===== config.mk =====
export PLATFORM = asap7
export DESIGN_NAME = uart_loader
export DESIGN_NICKNAME = d
export VERILOG_FILES = /design/src/rtl/loader_pkg.sv /design/src/rtl/uart_rx.sv /design/src/rtl/uart_loader.sv
export SDC_FILE = /design/constraint.sdc
export NUM_CORES = 1
export LEC_CHECK = 0
export ABC_AREA = 1
export BUFFER_PORTS_ARGS = -buffer_cell BUFx2_ASAP7_75t_R
export CAP_MARGIN = 20
export CORE_ASPECT_RATIO = 2
export CORE_MARGIN = 0.75
export CORE_UTILIZATION = 55
export CORNER = BC
export CTS_CLUSTER_SIZE = 40
export DETAILED_ROUTE_END_ITERATION = 16
export GPL_TIMING_DRIVEN = 0
export PLACE_DENSITY = 0.75
export SLEW_MARGIN = 20
export SYNTH_ARGS = -nofsm -noshare
export SYNTH_HDL_FRONTEND = slang
export SYNTH_SLANG_ARGS = --single-unit
export TNS_END_PERCENT = 10

===== constraint.sdc =====
# times in ps, capacitances in fF
create_clock -name cpuclk -period 640 [get_ports cpuclk]
set_input_delay 32 -clock cpuclk [delete_from_list [all_inputs] [get_ports cpuclk]]
set_output_delay 32 -clock cpuclk [all_outputs]
set_load 1 [all_outputs]

===== src/rtl/loader_pkg.sv =====
// Shared types and constants for the UART boot loader and its byte receiver.
package loader_pkg;

   typedef enum logic [2:0] {
      IDLE,
      LEN0,
      LEN1,
      DATA,
      CSUM,
      DONE,
      ERROR
   } loader_state_t;

   typedef enum logic [1:0] {
      RX_IDLE,
      RX_START,
      RX_DATA,
      RX_STOP
   } rx_state_t;

   localparam int LOADER_LEN_BYTES = 2;

endpackage


===== src/rtl/uart_rx.sv =====
// 8N1 UART byte receiver with input synchronizer; byte_valid/frame_err pulse
// one cycle after the mid-stop-bit sample. No backpressure: each byte is a single pulse.
module uart_rx
   import loader_pkg::*;
#(
   parameter int CLKS_PER_BIT = 16
) (
   input  logic       clk,
   input  logic       rst,
   input  logic       rx,
   output logic       byte_valid,
   output logic [7:0] byte_data,
   output logic       frame_err
);

   localparam int CW = $clog2(CLKS_PER_BIT) + 1;
   localparam logic [CW-1:0] HALF_M1 = CW'(CLKS_PER_BIT / 2 - 1);
   localparam logic [CW-1:0] FULL_M1 = CW'(CLKS_PER_BIT - 1);

   logic          meta_q, sync_q, prev_q;
   rx_state_t     st_q;
   logic [CW-1:0] cnt_q;
   logic [2:0]    bit_q;
   logic [7:0]    shift_q;
   logic          valid_q, ferr_q;

   always_ff @(posedge clk) begin
      if (rst) begin
         meta_q  <= 1'b1;
         sync_q  <= 1'b1;
         prev_q  <= 1'b1;
         st_q    <= RX_IDLE;
         cnt_q   <= '0;
         bit_q   <= '0;
         shift_q <= '0;
         valid_q <= 1'b0;
         ferr_q  <= 1'b0;
      end else begin
         meta_q  <= rx;
         sync_q  <= meta_q;
         prev_q  <= sync_q;
         valid_q <= 1'b0;
         ferr_q  <= 1'b0;
         cnt_q   <= cnt_q + 1'b1;
         case (st_q)
            RX_IDLE: begin
               cnt_q <= '0;
               bit_q <= '0;
               if (prev_q && !sync_q) st_q <= RX_START;
            end
            RX_START: begin
               // A line that is high again at mid start bit was only a glitch.
               if (cnt_q == HALF_M1) begin
                  cnt_q <= '0;
                  st_q  <= sync_q ? RX_IDLE : RX_DATA;
               end
            end
            RX_DATA: begin
               if (cnt_q == FULL_M1) begin
                  cnt_q   <= '0;
                  shift_q <= {sync_q, shift_q[7:1]};
                  bit_q   <= bit_q + 1'b1;
                  if (bit_q == 3'd7) st_q <= RX_STOP;
               end
            end
            RX_STOP: begin
               if (cnt_q == FULL_M1) begin
                  cnt_q <= '0;
                  if (sync_q) valid_q <= 1'b1;
                  else        ferr_q  <= 1'b1;
                  st_q <= RX_IDLE;
               end
            end
            default: st_q <= RX_IDLE;
         endcase
      end
   end

   assign byte_valid = valid_q;
   assign byte_data  = shift_q;
   assign frame_err  = ferr_q;

endmodule


===== src/rtl/uart_loader.sv =====
// Length-prefixed UART image loader into instruction memory; we one cycle after the 4th byte.
// No backpressure. Optional trailing XOR checksum byte under UART_LOADER_CHECKSUM_EN.
module uart_loader
   import loader_pkg::*;
#(
   parameter int CLK_FREQ = 100_000_000,
   parameter int BAUD     = 115_200,
   parameter int ADDR_W   = 14
) (
   input  logic              cpuclk,
   input  logic              rst,
   input  logic              rx,
   output logic              we,
   output logic [ADDR_W-1:0] waddr,
   output logic [31:0]       wdata,
   output logic              uart_done,
   output logic              err
);

   localparam int CLKS_PER_BIT = CLK_FREQ / BAUD;
   localparam int LEN_W        = 8 * LOADER_LEN_BYTES;
   localparam logic [LEN_W:0] MAX_WORDS = (LEN_W + 1)'(2 ** ADDR_W);

   logic        byte_valid, frame_err;
   logic [7:0]  byte_data;

   uart_rx #(.CLKS_PER_BIT(CLKS_PER_BIT)) u_rx (
      .clk        (cpuclk),
      .rst        (rst),
      .rx         (rx),
      .byte_valid (byte_valid),
      .byte_data  (byte_data),
      .frame_err  (frame_err)
   );

   loader_state_t      st_q;
   logic [7:0]         len_lo_q;
   logic [LEN_W-1:0]   n_q;
   logic [ADDR_W-1:0]  ptr_q;
   logic [1:0]         idx_q;
   logic [23:0]        word_q;
   logic               we_q, done_q, err_q;
   logic [ADDR_W-1:0]  waddr_q;
   logic [31:0]        wdata_q;

   logic [LEN_W-1:0]   n_d;
   logic [LEN_W:0]     ptr_ext;
   logic               last_word;

   assign n_d       = {byte_data, len_lo_q};
   assign ptr_ext   = (LEN_W + 1)'(ptr_q);
   assign last_word = ((ptr_ext + 1'b1) == {1'b0, n_q});

`ifdef UART_LOADER_CHECKSUM_EN
   logic [7:0] csum_q;

   always_ff @(posedge cpuclk) begin
      if (rst)             csum_q <= '0;
      else if (byte_valid) csum_q <= csum_q ^ byte_data;
   end
`endif

   always_ff @(posedge cpuclk) begin
      if (rst) begin
         st_q     <= IDLE;
         len_lo_q <= '0;
         n_q      <= '0;
         ptr_q    <= '0;
         idx_q    <= '0;
         word_q   <= '0;
         we_q     <= 1'b0;
         waddr_q  <= '0;
         wdata_q  <= '0;
         done_q   <= 1'b0;
         err_q    <= 1'b0;
      end else begin
         we_q <= 1'b0;
         case (st_q)
            IDLE: st_q <= LEN0;
            LEN0: begin
               if (byte_valid) begin
                  len_lo_q <= byte_data;
                  st_q     <= LEN1;
               end
            end
            LEN1: begin
               if (byte_valid) begin
                  n_q <= n_d;
                  if ({1'b0, n_d} > MAX_WORDS) begin
                     err_q <= 1'b1;
                     st_q  <= ERROR;
                  end else if (n_d == '0) begin
`ifdef UART_LOADER_CHECKSUM_EN
                     st_q <= CSUM;
`else
                     done_q <= 1'b1;
                     st_q   <= DONE;
`endif
                  end else begin
                     st_q <= DATA;
                  end
               end
            end
            DATA: begin
               if (byte_valid) begin
                  idx_q  <= idx_q + 1'b1;
                  word_q <= {byte_data, word_q[23:8]};
                  if (idx_q == 2'd3) begin
                     we_q    <= 1'b1;
                     waddr_q <= ptr_q;
                     wdata_q <= {byte_data, word_q};
                     ptr_q   <= ptr_q + 1'b1;
`ifdef UART_LOADER_CHECKSUM_EN
                     if (last_word) st_q <= CSUM;
`else
                     if (last_word) st_q <= DONE;
`endif
                  end
               end
            end
`ifdef UART_LOADER_CHECKSUM_EN
            CSUM: begin
               if (byte_valid) begin
                  if (byte_data == csum_q) begin
                     done_q <= 1'b1;
                     st_q   <= DONE;
                  end else begin
                     err_q <= 1'b1;
                     st_q  <= ERROR;
                  end
               end
            end
`endif
            DONE:    done_q <= 1'b1;
            ERROR:   st_q   <= ERROR;
            default: st_q   <= ERROR;
         endcase
         // A framing error anywhere before completion is terminal.
         if (frame_err && (st_q != DONE) && (st_q != ERROR)) begin
            err_q <= 1'b1;
            st_q  <= ERROR;
         end
      end
   end

   assign we        = we_q;
   assign waddr     = waddr_q;
   assign wdata     = wdata_q;
   assign uart_done = done_q;
   assign err       = err_q;

endmodule


==> out/metrics.yaml, run 1 <==
outcome: "finished, final reports clean"
arrival_ps: 331
drt_iter0_drc: 119
antenna_cells: 0
grt_pass1_vias: 6438
finalSetupViolations: 0
drt-m2-wl_um: 586
grt_usage: 0.105
tns_ps: 0
power_mw: 0.792
hpwlAfterDp_um: 1500
max_stage_delay_ps: 44
period_share: 0.434
ff2ff_setup_slack_ps: 362
fp-row-count: 70
ir_worst_vdd_mv: 3.00
grt_pass1_wl_um: 3070
synthCells: 779
synth_cell_type_count: 35
setup.worst_path.class: "flop to flop"
die_w_um: 11.1
setup_ws_ps: 362
syn_area_um2: 100
r2r_cells: 13
ctsLongestPathBuffers: 2
io_pins: 52
crit_required_ps: 693
synth.ff_latch_count: 145
rsz0062_at_grt: "false"
mostFrequentLayoutCell: "INVx1"
finalNetCount: 856
r2r_start: "ptr_q[0]"
grt_max_degree: 17
wire_per_inst_um: 1.89
fillers: 957
path_cells: "BUFx12f -> NOR2x2 -> NAND2x2 -> NOR2x2 -> AOI21x1 -> INVx1 -> AOI21x1 -> NOR2x1 -> NOR3x1 -> AOI21x1 -> OAI21x1 -> NOR2x1 -> NOR2x2"
drive_above_1_share: 0.295
drc_errors: 0
detail_route.vias_per_cell: 6.51
path_clk_slew_ps: 12
initial_utilization: 0.559
via_count: 6543
wl_um: 1900
dieArea_um2: 228
tritoncts: "done"
crit_cells: 13
gp_congestion: 0.552
fin_crit_ps: 278
postLayoutCellArea_um2: 114
clock.fmax_mhz: 3600
cp_slowest_cell: "DFFHQNx1"
p_leak_nw: 75.5
pwr_density_cell_nw_per_um2: 6930
fin_worst_skew_ps: 4.19
worst_setup_path_end_kind: "flop"
seq_area_frac_synth: 0.421
synth.top_cell.area_share: 0.421
worstSetupEndpoint: "st_q[1]"
die_h_um: 20.6
slew_headroom: 0.779
ctsResizeCount: 0
m4WireLength_um: 78
cts_made_buffers: 17
start_kind: "flop"
syn_nets: 782
portBuffers: 50
grt_overflow: 0
root_buffer: "BUFx4"
wl_m3_um: 1170
hold_ws_ps: 5.82
avgSynthCellArea_um2: 0.129
place_ws_ps: 359
cts_max_level: 4
startpoint: "ptr_q[0]"
drtAntennaViolNets: 0
rr_endpoint: "st_q[1]"
critPathBufInv: 2
hold_path_class: "input pin to flop"
tightestPinTransition_ps: 70.7
worstSkewPairLatency_ps: 63
layout_common_cells: "INVx1 (164), DFFHQNx1 (145), BUFx2 (87)"
areaGrowthSynthToFinish_pct: 13.9
synth_area_leader_cell: "DFFHQNx1"
path_delay_family: "simple AND/OR/NAND/NOR gates"
place_area_um2: 108
core_area_um2: 180
hold_violations: 0
yosysWarningCount: 1
firstDrtPassIters: 4
crit_fanout: 9
cap_viol_max_count: 0
cts_sinks: 145
ys_top_cells_by_area: "DFFHQNx1 (42%), INVx1 (7.1%), AO22x1 (6.7%), NAND2x1 (6.4%), OA21x2 (5.9%)"
drv_slew: 0
stage by stage:
| step | instances | utilization |
|---|---|---|
| finish | 1005 | 0.636 |
| detailed placement | 969 | 0.602 |
| global route | 1005 | 0.636 |
| floorplan | 779 | - |
| global placement | 969 | 0.602 |
| CTS | 1005 | 0.636 |
synthesized netlist by cell type, drive strengths merged:
cell type  instances
OR2                1
XNOR2              4
NOR3               8
OAI21             27
NAND3             15
OA31               1
NAND2             78
OR4                3
AND3              20
AO32               8
OA211             36
BUF               35
OR5                2
XOR2              11
AND4               4
AO21               8
AOI21             26
OA21              58
INV              165
AO22              51
NOR2              56
DFFHQN           145
AND2              13
AND5               4
logic make-up (layout without fill, tap and decap cells):
| group | count (synthesis) | after routing | share of synthesized area |
|---|---|---|---|
| xor gates and xnor gates | 15 | 15 | 0.0243 |
| AOI/OAI and AO/OA | 215 | 215 | 0.247 |
| buffers and inverters | 200 | 286 | 0.103 |
| and+or+nand+nor | 204 | 204 | 0.204 |
| DFF | 145 | 145 | 0.421 |
final cells by class:
| cell class | instances | area (um^2) | area share |
|---|---|---|---|
| Buffer | 35 | 3.12 | 0.0273 |
| Clock inverter | 8 | 0.962 | 0.00842 |
| Timing Repair Buffer | 55 | 4.01 | 0.0351 |
| Tap cell | 140 | 4.08 | 0.0357 |
| Clock buffer | 23 | 4.86 | 0.0425 |
| Multi-Input combinational cell | 434 | 47.7 | 0.418 |
| Sequential cell | 145 | 42.3 | 0.370 |
| Inverter | 165 | 7.23 | 0.0633 |
worst min path at each step:
stage	cells past startpoint	slack, ps	from	to
5_1_grt	4	6	rst	idx_q[0]
2_1_floorplan	1	30	u_rx.meta_q	u_rx.sync_q
6_report	4	6	rst	idx_q[0]
4_1_cts	4	4	rst	idx_q[0]
3_3_place_gp	1	31	u_rx.meta_q	u_rx.sync_q
3_5_place_dp	1	31	u_rx.meta_q	u_rx.sync_q
layer usage:
metal  track usage  share of wire  vias up
M4          0.0221          0.041       64
M2           0.174           0.31     3577
M7               0              0        -
M5          0.0347          0.035        0
M1               -              -     2684
M3           0.268           0.61      218
M6               0              0        0
worst reg2reg max path, stage by stage, from the launching register on:
cell	delay, ps
DFFHQNx1	44
BUFx12f	18
NOR2x2	21
NAND2x2	29
NOR2x2	31
AOI21x1	20
INVx1	14
AOI21x1	12
NOR2x1	13
NOR3x1	14
AOI21x1	14
OAI21x1	15
NOR2x1	14
NOR2x2	8
registers in the layout (all words and copies together) (netlist names), 2 cells and up:
name	flops
wdata	32
word_q	24
n_q	16
ptr_q	14
waddr	14
u_rx.cnt_q	11
len_lo_q	8
u_rx.byte_data	8
st_q	3
u_rx.bit_q	3
idx_q	2
u_rx.st_q	2
where the power goes:
| group | switching [mW] | internal, mW |
|---|---|---|
| Clock | 0.145 | 0.222 |
| Combinational | 0.0392 | 0.0272 |
| Sequential | 0.00704 | 0.351 |
what timing repair did:
item,4_1_cts,5_1_grt
endpoints found under the hold margin,5,0
setup buffers,0,0
hold buffers,5,0
Note: power is estimated with default switching activity, not from simulation.
==> run 2: changes to the inputs <==
--- a/config.mk
+++ b/config.mk
@@ -15,7 +15,7 @@
 export CTS_CLUSTER_SIZE = 40
 export DETAILED_ROUTE_END_ITERATION = 16
 export GPL_TIMING_DRIVEN = 0
-export PLACE_DENSITY = 0.75
+export PLACE_DENSITY = 0.78
 export SLEW_MARGIN = 20
 export SYNTH_ARGS = -nofsm -noshare
 export SYNTH_HDL_FRONTEND = slang
==> constraint.sdc (replaced) <==
# times in ps, capacitances in fF
create_clock -name cpuclk -period 230 [get_ports cpuclk]
set_input_delay 11.5 -clock cpuclk [delete_from_list [all_inputs] [get_ports cpuclk]]
set_output_delay 11.5 -clock cpuclk [all_outputs]
set_load 1 [all_outputs]
==> run 2 against run 1 <==
The run now ends with setup timing unresolved. Total power rose to 2.8 times the previous value. Non-clock buffer count up 21. First-iteration DRC count down 0.84%. Sequential power rose to 2.8 times the previous value. Maximum frequency up 10%. Global-route usage up 0.11 points. Core utilization up 2.1 points.
==> out/metrics.yaml, run 2 (synthesized netlist as in run 1, its figures left out) <==
dp_cells: 969  # unchanged
drt-m2-wl_um: 572  # -2.4%
fin_worst_skew_ps: 5.88  # +1.69 ps
grt_usage: 0.106  # +0.00106
tns_ps: -62.2  # -62.2 ps
hold_violations: 0  # unchanged
period_share: 1.10  # +0.661
root_buffer: "BUFx4"
portBuffers: 50  # unchanged
drv_slew: 0  # unchanged
p_leak_nw: 79.0  # +4.7%
cts_made_buffers: 17  # unchanged
via_count: 6648  # +1.6%
drc_errors: 0  # unchanged
pwr_density_cell_nw_per_um2: 19000  # +170%
grt_pass1_wl_um: 3100  # +0.88%
drt_iter0_drc: 118  # -0.84%
die_w_um: 11.1  # unchanged
io_pins: 52  # unchanged
setup_ws_ps: -22.0  # -384 ps
ir_worst_vdd_mv: 7.07  # +140%
ctsLongestPathBuffers: 2  # unchanged
gr-max-usage-layer: "M3"
detail_route.vias_per_cell: 6.47  # -0.57%
wl_um: 1920  # +0.89%
hold_ws_ps: 9.46  # +3.64 ps
fin_crit_ps: 252  # -25.8 ps
areaGrowthSynthToFinish_pct: 17.6
gp_congestion: 0.549  # -0.56%
gr-usage-m2: 0.177  # +0.00283
wl_m3_um: 1190  # +1.8%
final_cells: 1027  # +2.2%
grt.m3_usage: 0.273  # +0.00534
cap_viol_max_count: 0  # unchanged
drive_above_1_share: 0.329  # +0.0344
drtAntennaViolNets: 0  # unchanged
crit_required_ps: 283  # -410 ps
die_h_um: 20.6  # unchanged
m4WireLength_um: 95  # +22%
outcome: "complete, but fails checks"
dieArea_um2: 228  # unchanged
antenna_cells: 0  # unchanged
fp-row-count: 70  # unchanged
finalSetupViolations: 3  # +3
grt_pass1_vias: 6582  # +2.2%
cts_max_level: 4  # unchanged
start_kind: "flop"
slew_headroom: 0.838  # +0.0589
clock.fmax_mhz: 3970  # +10%
largest_register_ffs: 32  # unchanged
firstDrtPassIters: 4  # unchanged
fillers: 879  # -8.2%
path_clk_slew_ps: 17  # +4 ps
crit_fanout: 6  # -3
cts_sinks: 145  # unchanged
tritoncts: "done"
setup.worst_path.class: "flop to flop"
tightestPinTransition_ps: 51.8  # -18.9 ps
initial_utilization: 0.559  # unchanged
arrival_ps: 305  # -26 ps
finalNetCount: 877  # +2.5%
violations: "setup timing"
grt_max_degree: 17  # unchanged
power_mw: 2.24  # +180%
layout_common_cells: "INVx1 (162), DFFHQNx1 (143), BUFx2 (88)"
hpwlAfterDp_um: 1520  # +0.81%
mostFrequentLayoutCell: "INVx1"
rsz0062_at_grt: "true"
m4_usage: 0.0195  # -0.00265
grt_overflow: 0  # unchanged
hold_path_class: "input pin to flop"
worst_setup_path_end_kind: "flop"
core_area_um2: 180  # unchanged
wire_per_inst_um: 1.87  # -1.3%
worstSkewPairLatency_ps: 64  # about the same
-- run 2: cell types whose count changed in the layout (fill, tap and decap cells not counted), sizes merged --
cell     before  now
INV         172  171
CKINVDC       1    5
BUF         113  132
-- run 2: final cells by class --
type	count	area (um^2)	share of cell area
multi-input cells	434	48.5	0.411
flip-flops and latches	145	42.3	0.359
inverters	165	7.26	0.0615
repair buffers	76	5.95	0.0504
clock buffers	21	4.55	0.0385
well taps	140	4.08	0.0346
plain buffers	35	3.08	0.0261
clock inverters	11	2.29	0.0194
-- run 2: power by group --
part / total, mW / internal, mW / switching, mW / leakage, nW
logic: 0.192 / 0.0789 / 0.113 / 49.7
clock network: 1.05 / 0.603 / 0.448 / 5.42
registers: 0.995 / 0.976 / 0.0194 / 23.9
total: 2.24 / 1.66 / 0.580 / 79.0
-- run 2: worst paths after layout --
| kind | slack [ps] | start | cells past startpoint | to |
|---|---|---|---|---|
| setup reg to reg | -22 | ptr_q[0] | 13 | st_q[1] |
| setup / recovery | -22 | ptr_q[0] | 13 | st_q[1] |
| hold / removal | 9 | rst | 6 | st_q[2] |
| hold reg to reg | 31 | u_rx.meta_q | 1 | u_rx.sync_q |
-- run 2: metrics by stage --
stage           util  cell area (um^2)  setup slack, ps
2_1_floorplan      -               100            -24.8
3_3_place_gp   0.602               108            -43.1
6_report       0.657               118            -22.0
5_1_grt        0.657               118            -30.5
3_5_place_dp   0.602               108            -47.3
4_1_cts        0.656               118            -16.5
-- run 2: worst max-delay path: stages (launching register included) --
cell and delay, ps:
DFFHQNx1 41, BUFx12 20, NOR2x2 14, NAND2x2 20, NOR2x2 12, BUFx6f 17, NAND3x2 21, XNOR2x1 20
NAND3x1 10, NOR2x1 10, AOI21x1 10, OAI21x1 15, NOR2x1 14, NOR2x2 8
-- run 2: layer usage --
metal | share of wire | vias to the layer above
M1 | - | 2725
M2 | 0.30 | 3619
M3 | 0.62 | 238
M4 | 0.050 | 66
M5 | 0.032 | 0
M6 | 0 | 0
M7 | 0 | -
-- run 2: repair_timing --
item / 4_1_cts / 5_1_grt
setup buffers: 17 / 1
hold endpoints to repair: 5 / 0
cloned: 0 / 0
pin swaps: 14 / 0
resized for setup: 12 / 4
endpoints found under the setup margin: 5 / 21
hold buffers: 8 / 0
==> run 3: changes to the inputs <==
--- a/config.mk
+++ b/config.mk
@@ -6,7 +6,6 @@
 export NUM_CORES = 1
 export LEC_CHECK = 0
 export ABC_AREA = 1
-export BUFFER_PORTS_ARGS = -buffer_cell BUFx2_ASAP7_75t_R
 export CAP_MARGIN = 20
 export CORE_ASPECT_RATIO = 2
 export CORE_MARGIN = 0.75
@@ -14,8 +13,9 @@
 export CORNER = BC
 export CTS_CLUSTER_SIZE = 40
 export DETAILED_ROUTE_END_ITERATION = 16
+export DONT_BUFFER_PORTS = 1
 export GPL_TIMING_DRIVEN = 0
-export PLACE_DENSITY = 0.78
+export PLACE_DENSITY = 0.76
 export SLEW_MARGIN = 20
 export SYNTH_ARGS = -nofsm -noshare
 export SYNTH_HDL_FRONTEND = slang
==> run 3 against run 2 <==
The flow still finishes with violations (setup timing). Maximum frequency increased by 1.6%. Total power rose by 1.5%. Sequential share of layout area up 1.2 points. Worst hold slack worse by 1.5 ps. Register-to-register slack better by 4 ps. Via count decreased by 3.2%. Setup slack gained 4.0 ps. Routed wire length is 0.68% higher. Non-clock buffer count decreased by 49. Global-route usage about the same. Critical path depth increased by 1. Sequential power barely moved. Critical endpoint unchanged. Largest cell class unchanged. Largest power group unchanged.
==> out/metrics.yaml, run 3 (synthesized netlist as in run 1, its figures left out) <==
cp_slowest_cell: "DFFHQNx1"
cap_viol_max_count: 0  # unchanged
path_clk_slew_ps: 14  # -3 ps
via_count: 6437  # -3.2%
root_buffer: "BUFx4"
worst_setup_path_end_kind: "flop"
die_w_um: 11.1  # unchanged
cts_made_buffers: 17  # unchanged
finalNetCount: 828  # -5.6%
violations: "setup timing"
crit_fanout: 5  # -1
p_leak_nw: 76.3  # -3.5%
period_share: 1.08  # -0.0173
dieArea_um2: 228  # unchanged
antenna_cells: 0  # unchanged
initial_utilization: 0.559  # unchanged
grt_overflow: 0  # unchanged
min_from: "rst"
clock.fmax_mhz: 4030  # +1.6%
hold_violations: 0  # unchanged
start_kind: "flop"
fin_crit_ps: 248  # -3.97 ps
hpwlAfterDp_um: 1510  # -0.62%
io_pins: 52  # unchanged
setup_ws_ps: -18.0  # +3.97 ps
wire_per_inst_um: 1.97  # +5.7%
core_area_um2: 180  # unchanged
drt_iter0_drc: 115  # -2.5%
fin_worst_skew_ps: 4.50  # -1.39 ps
ir_worst_vdd_mv: 7.63  # +8.0%
grt_pass1_vias: 6418  # -2.5%
mostFrequentLayoutCell: "INVx1"
crit_top_cell: "BUFx3"
drc_errors: 0  # unchanged
startpoint: "ptr_q[5]"
path_delay_family: "simple AND/OR/NAND/NOR gates"
dp_cells: 919  # -5.2%
cts_sinks: 145  # unchanged
max_stage_delay_ps: 37  # -4 ps
rsz0062_at_grt: "true"
rr_endpoint: "st_q[1]"
hold_path_class: "input pin to flop"
setup.worst_path.class: "flop to flop"
fillers: 873  # -0.68%
outcome: "complete, but fails checks"
detail_route.vias_per_cell: 6.58  # +1.7%
worstSkewPairLatency_ps: 64  # about the same
min_to: "st_q[2]"
grt_pass1_wl_um: 3110  # +0.39%
ff2ff_setup_slack_ps: -18  # +4 ps
drive_above_1_share: 0.289  # -0.0404
largest_register_ffs: 32  # unchanged
grt_usage: 0.107  # +0.000353
tritoncts: "done"
grt_max_degree: 17  # unchanged
portBuffers: 0  # -100%
finalSetupViolations: 3  # unchanged
tns_ps: -43.0  # +19.2 ps
pwr_density_cell_nw_per_um2: 19900  # +4.8%
fp-row-count: 70  # unchanged
drv_slew: 0  # unchanged
r2r_start: "ptr_q[5]"
worstHoldPathCells: 6  # unchanged
layout_common_cells: "INVx1 (162), DFFHQNx1 (143), NAND2x1 (70)"
crit_required_ps: 289  # +6 ps
ctsLongestPathBuffers: 2  # unchanged
areaGrowthSynthToFinish_pct: 13.8
crit_cells: 14  # +1
tightestPinTransition_ps: 53.2  # +1.35 ps
final_cells: 978  # -4.8%
wl_um: 1930  # +0.68%
slew_headroom: 0.834  # -0.00422
drtAntennaViolNets: 0  # unchanged
path_cells: "BUFx3 -> NOR2x2 -> NAND2x2 -> BUFx3 -> BUFx3 -> NOR3x1 -> OAI21x1 -> NAND2x1 -> NAND3x1 -> NOR3x1 -> AOI21x1 -> OAI21x1 -> NOR2x1 -> NOR2x2"
cts_max_level: 4  # unchanged
gp_congestion: 0.549  # about the same
firstDrtPassIters: 4  # unchanged
arrival_ps: 307  # +2 ps
die_h_um: 20.6  # unchanged
r2r_cells: 14  # +1
critPathBufInv: 3  # +1
## run 3: how the worst max path moves through the flow
stage | to | slack (ps)
after floorplan | st_q[1] | -25
after global placement | st_q[1] | -43
after detailed placement | st_q[1] | -47
after CTS | st_q[1] | -15
after global routing | st_q[1] | -25
final | st_q[1] | -18
## run 3: worst reg2reg max path, delay by kind of cell (launching register included)
family,cells,stage delay (ps)
AND/OR/NAND/NOR,8,113
flip-flops,1,37
buffers and inverters,3,53
AO/OA/AOI/OAI,3,41
## run 3: stage by stage
stage	power (mW)	cell area [um^2]	hold slack [ps]	setup slack, ps	util
after CTS	2.27	114	8.26	-14.7	0.636
after global placement	1.20	104	16.4	-42.8	0.581
after detailed placement	1.21	104	16.3	-46.6	0.581
after floorplan	1.19	100	16.1	-24.8	-
after global routing	2.31	114	7.87	-25.3	0.636
final	2.27	114	7.99	-18.0	0.636
## run 3: repair_timing
action,CTS,global route
hold buffers,9,0
endpoints found under the setup margin,5,15
gates resized for setup,13,3
pin swaps,8,1
cloned,0,0
setup buffers,18,0
hold endpoints to repair,10,0
## run 3: cell type report
| cell class | count | area, um^2 | share of cell area |
|---|---|---|---|
| clock buffers | 21 | 4.75 | 0.0416 |
| inverters | 165 | 7.26 | 0.0636 |
| flip-flops and latches | 145 | 42.3 | 0.370 |
| plain buffers | 35 | 3.09 | 0.0271 |
| clock inverters | 11 | 1.88 | 0.0165 |
| multi-input cells | 434 | 48.4 | 0.424 |
| well taps | 140 | 4.08 | 0.0357 |
| repair buffers | 27 | 2.46 | 0.0216 |
## run 3: layer usage
layer,share of wire,wire length [um],track usage
M6,0,0,0
M4,0.051,98,0.0209
M5,0.027,53,0.0289
M3,0.61,1180,0.270
M2,0.31,595,0.186
M7,0,0,0
## run 3: power by group
| group | internal, mW | switching [mW] |
|---|---|---|
| logic | 0.0752 | 0.110 |
| registers | 0.976 | 0.0194 |
| clock network | 0.632 | 0.459 |
| total | 1.68 | 0.588 |
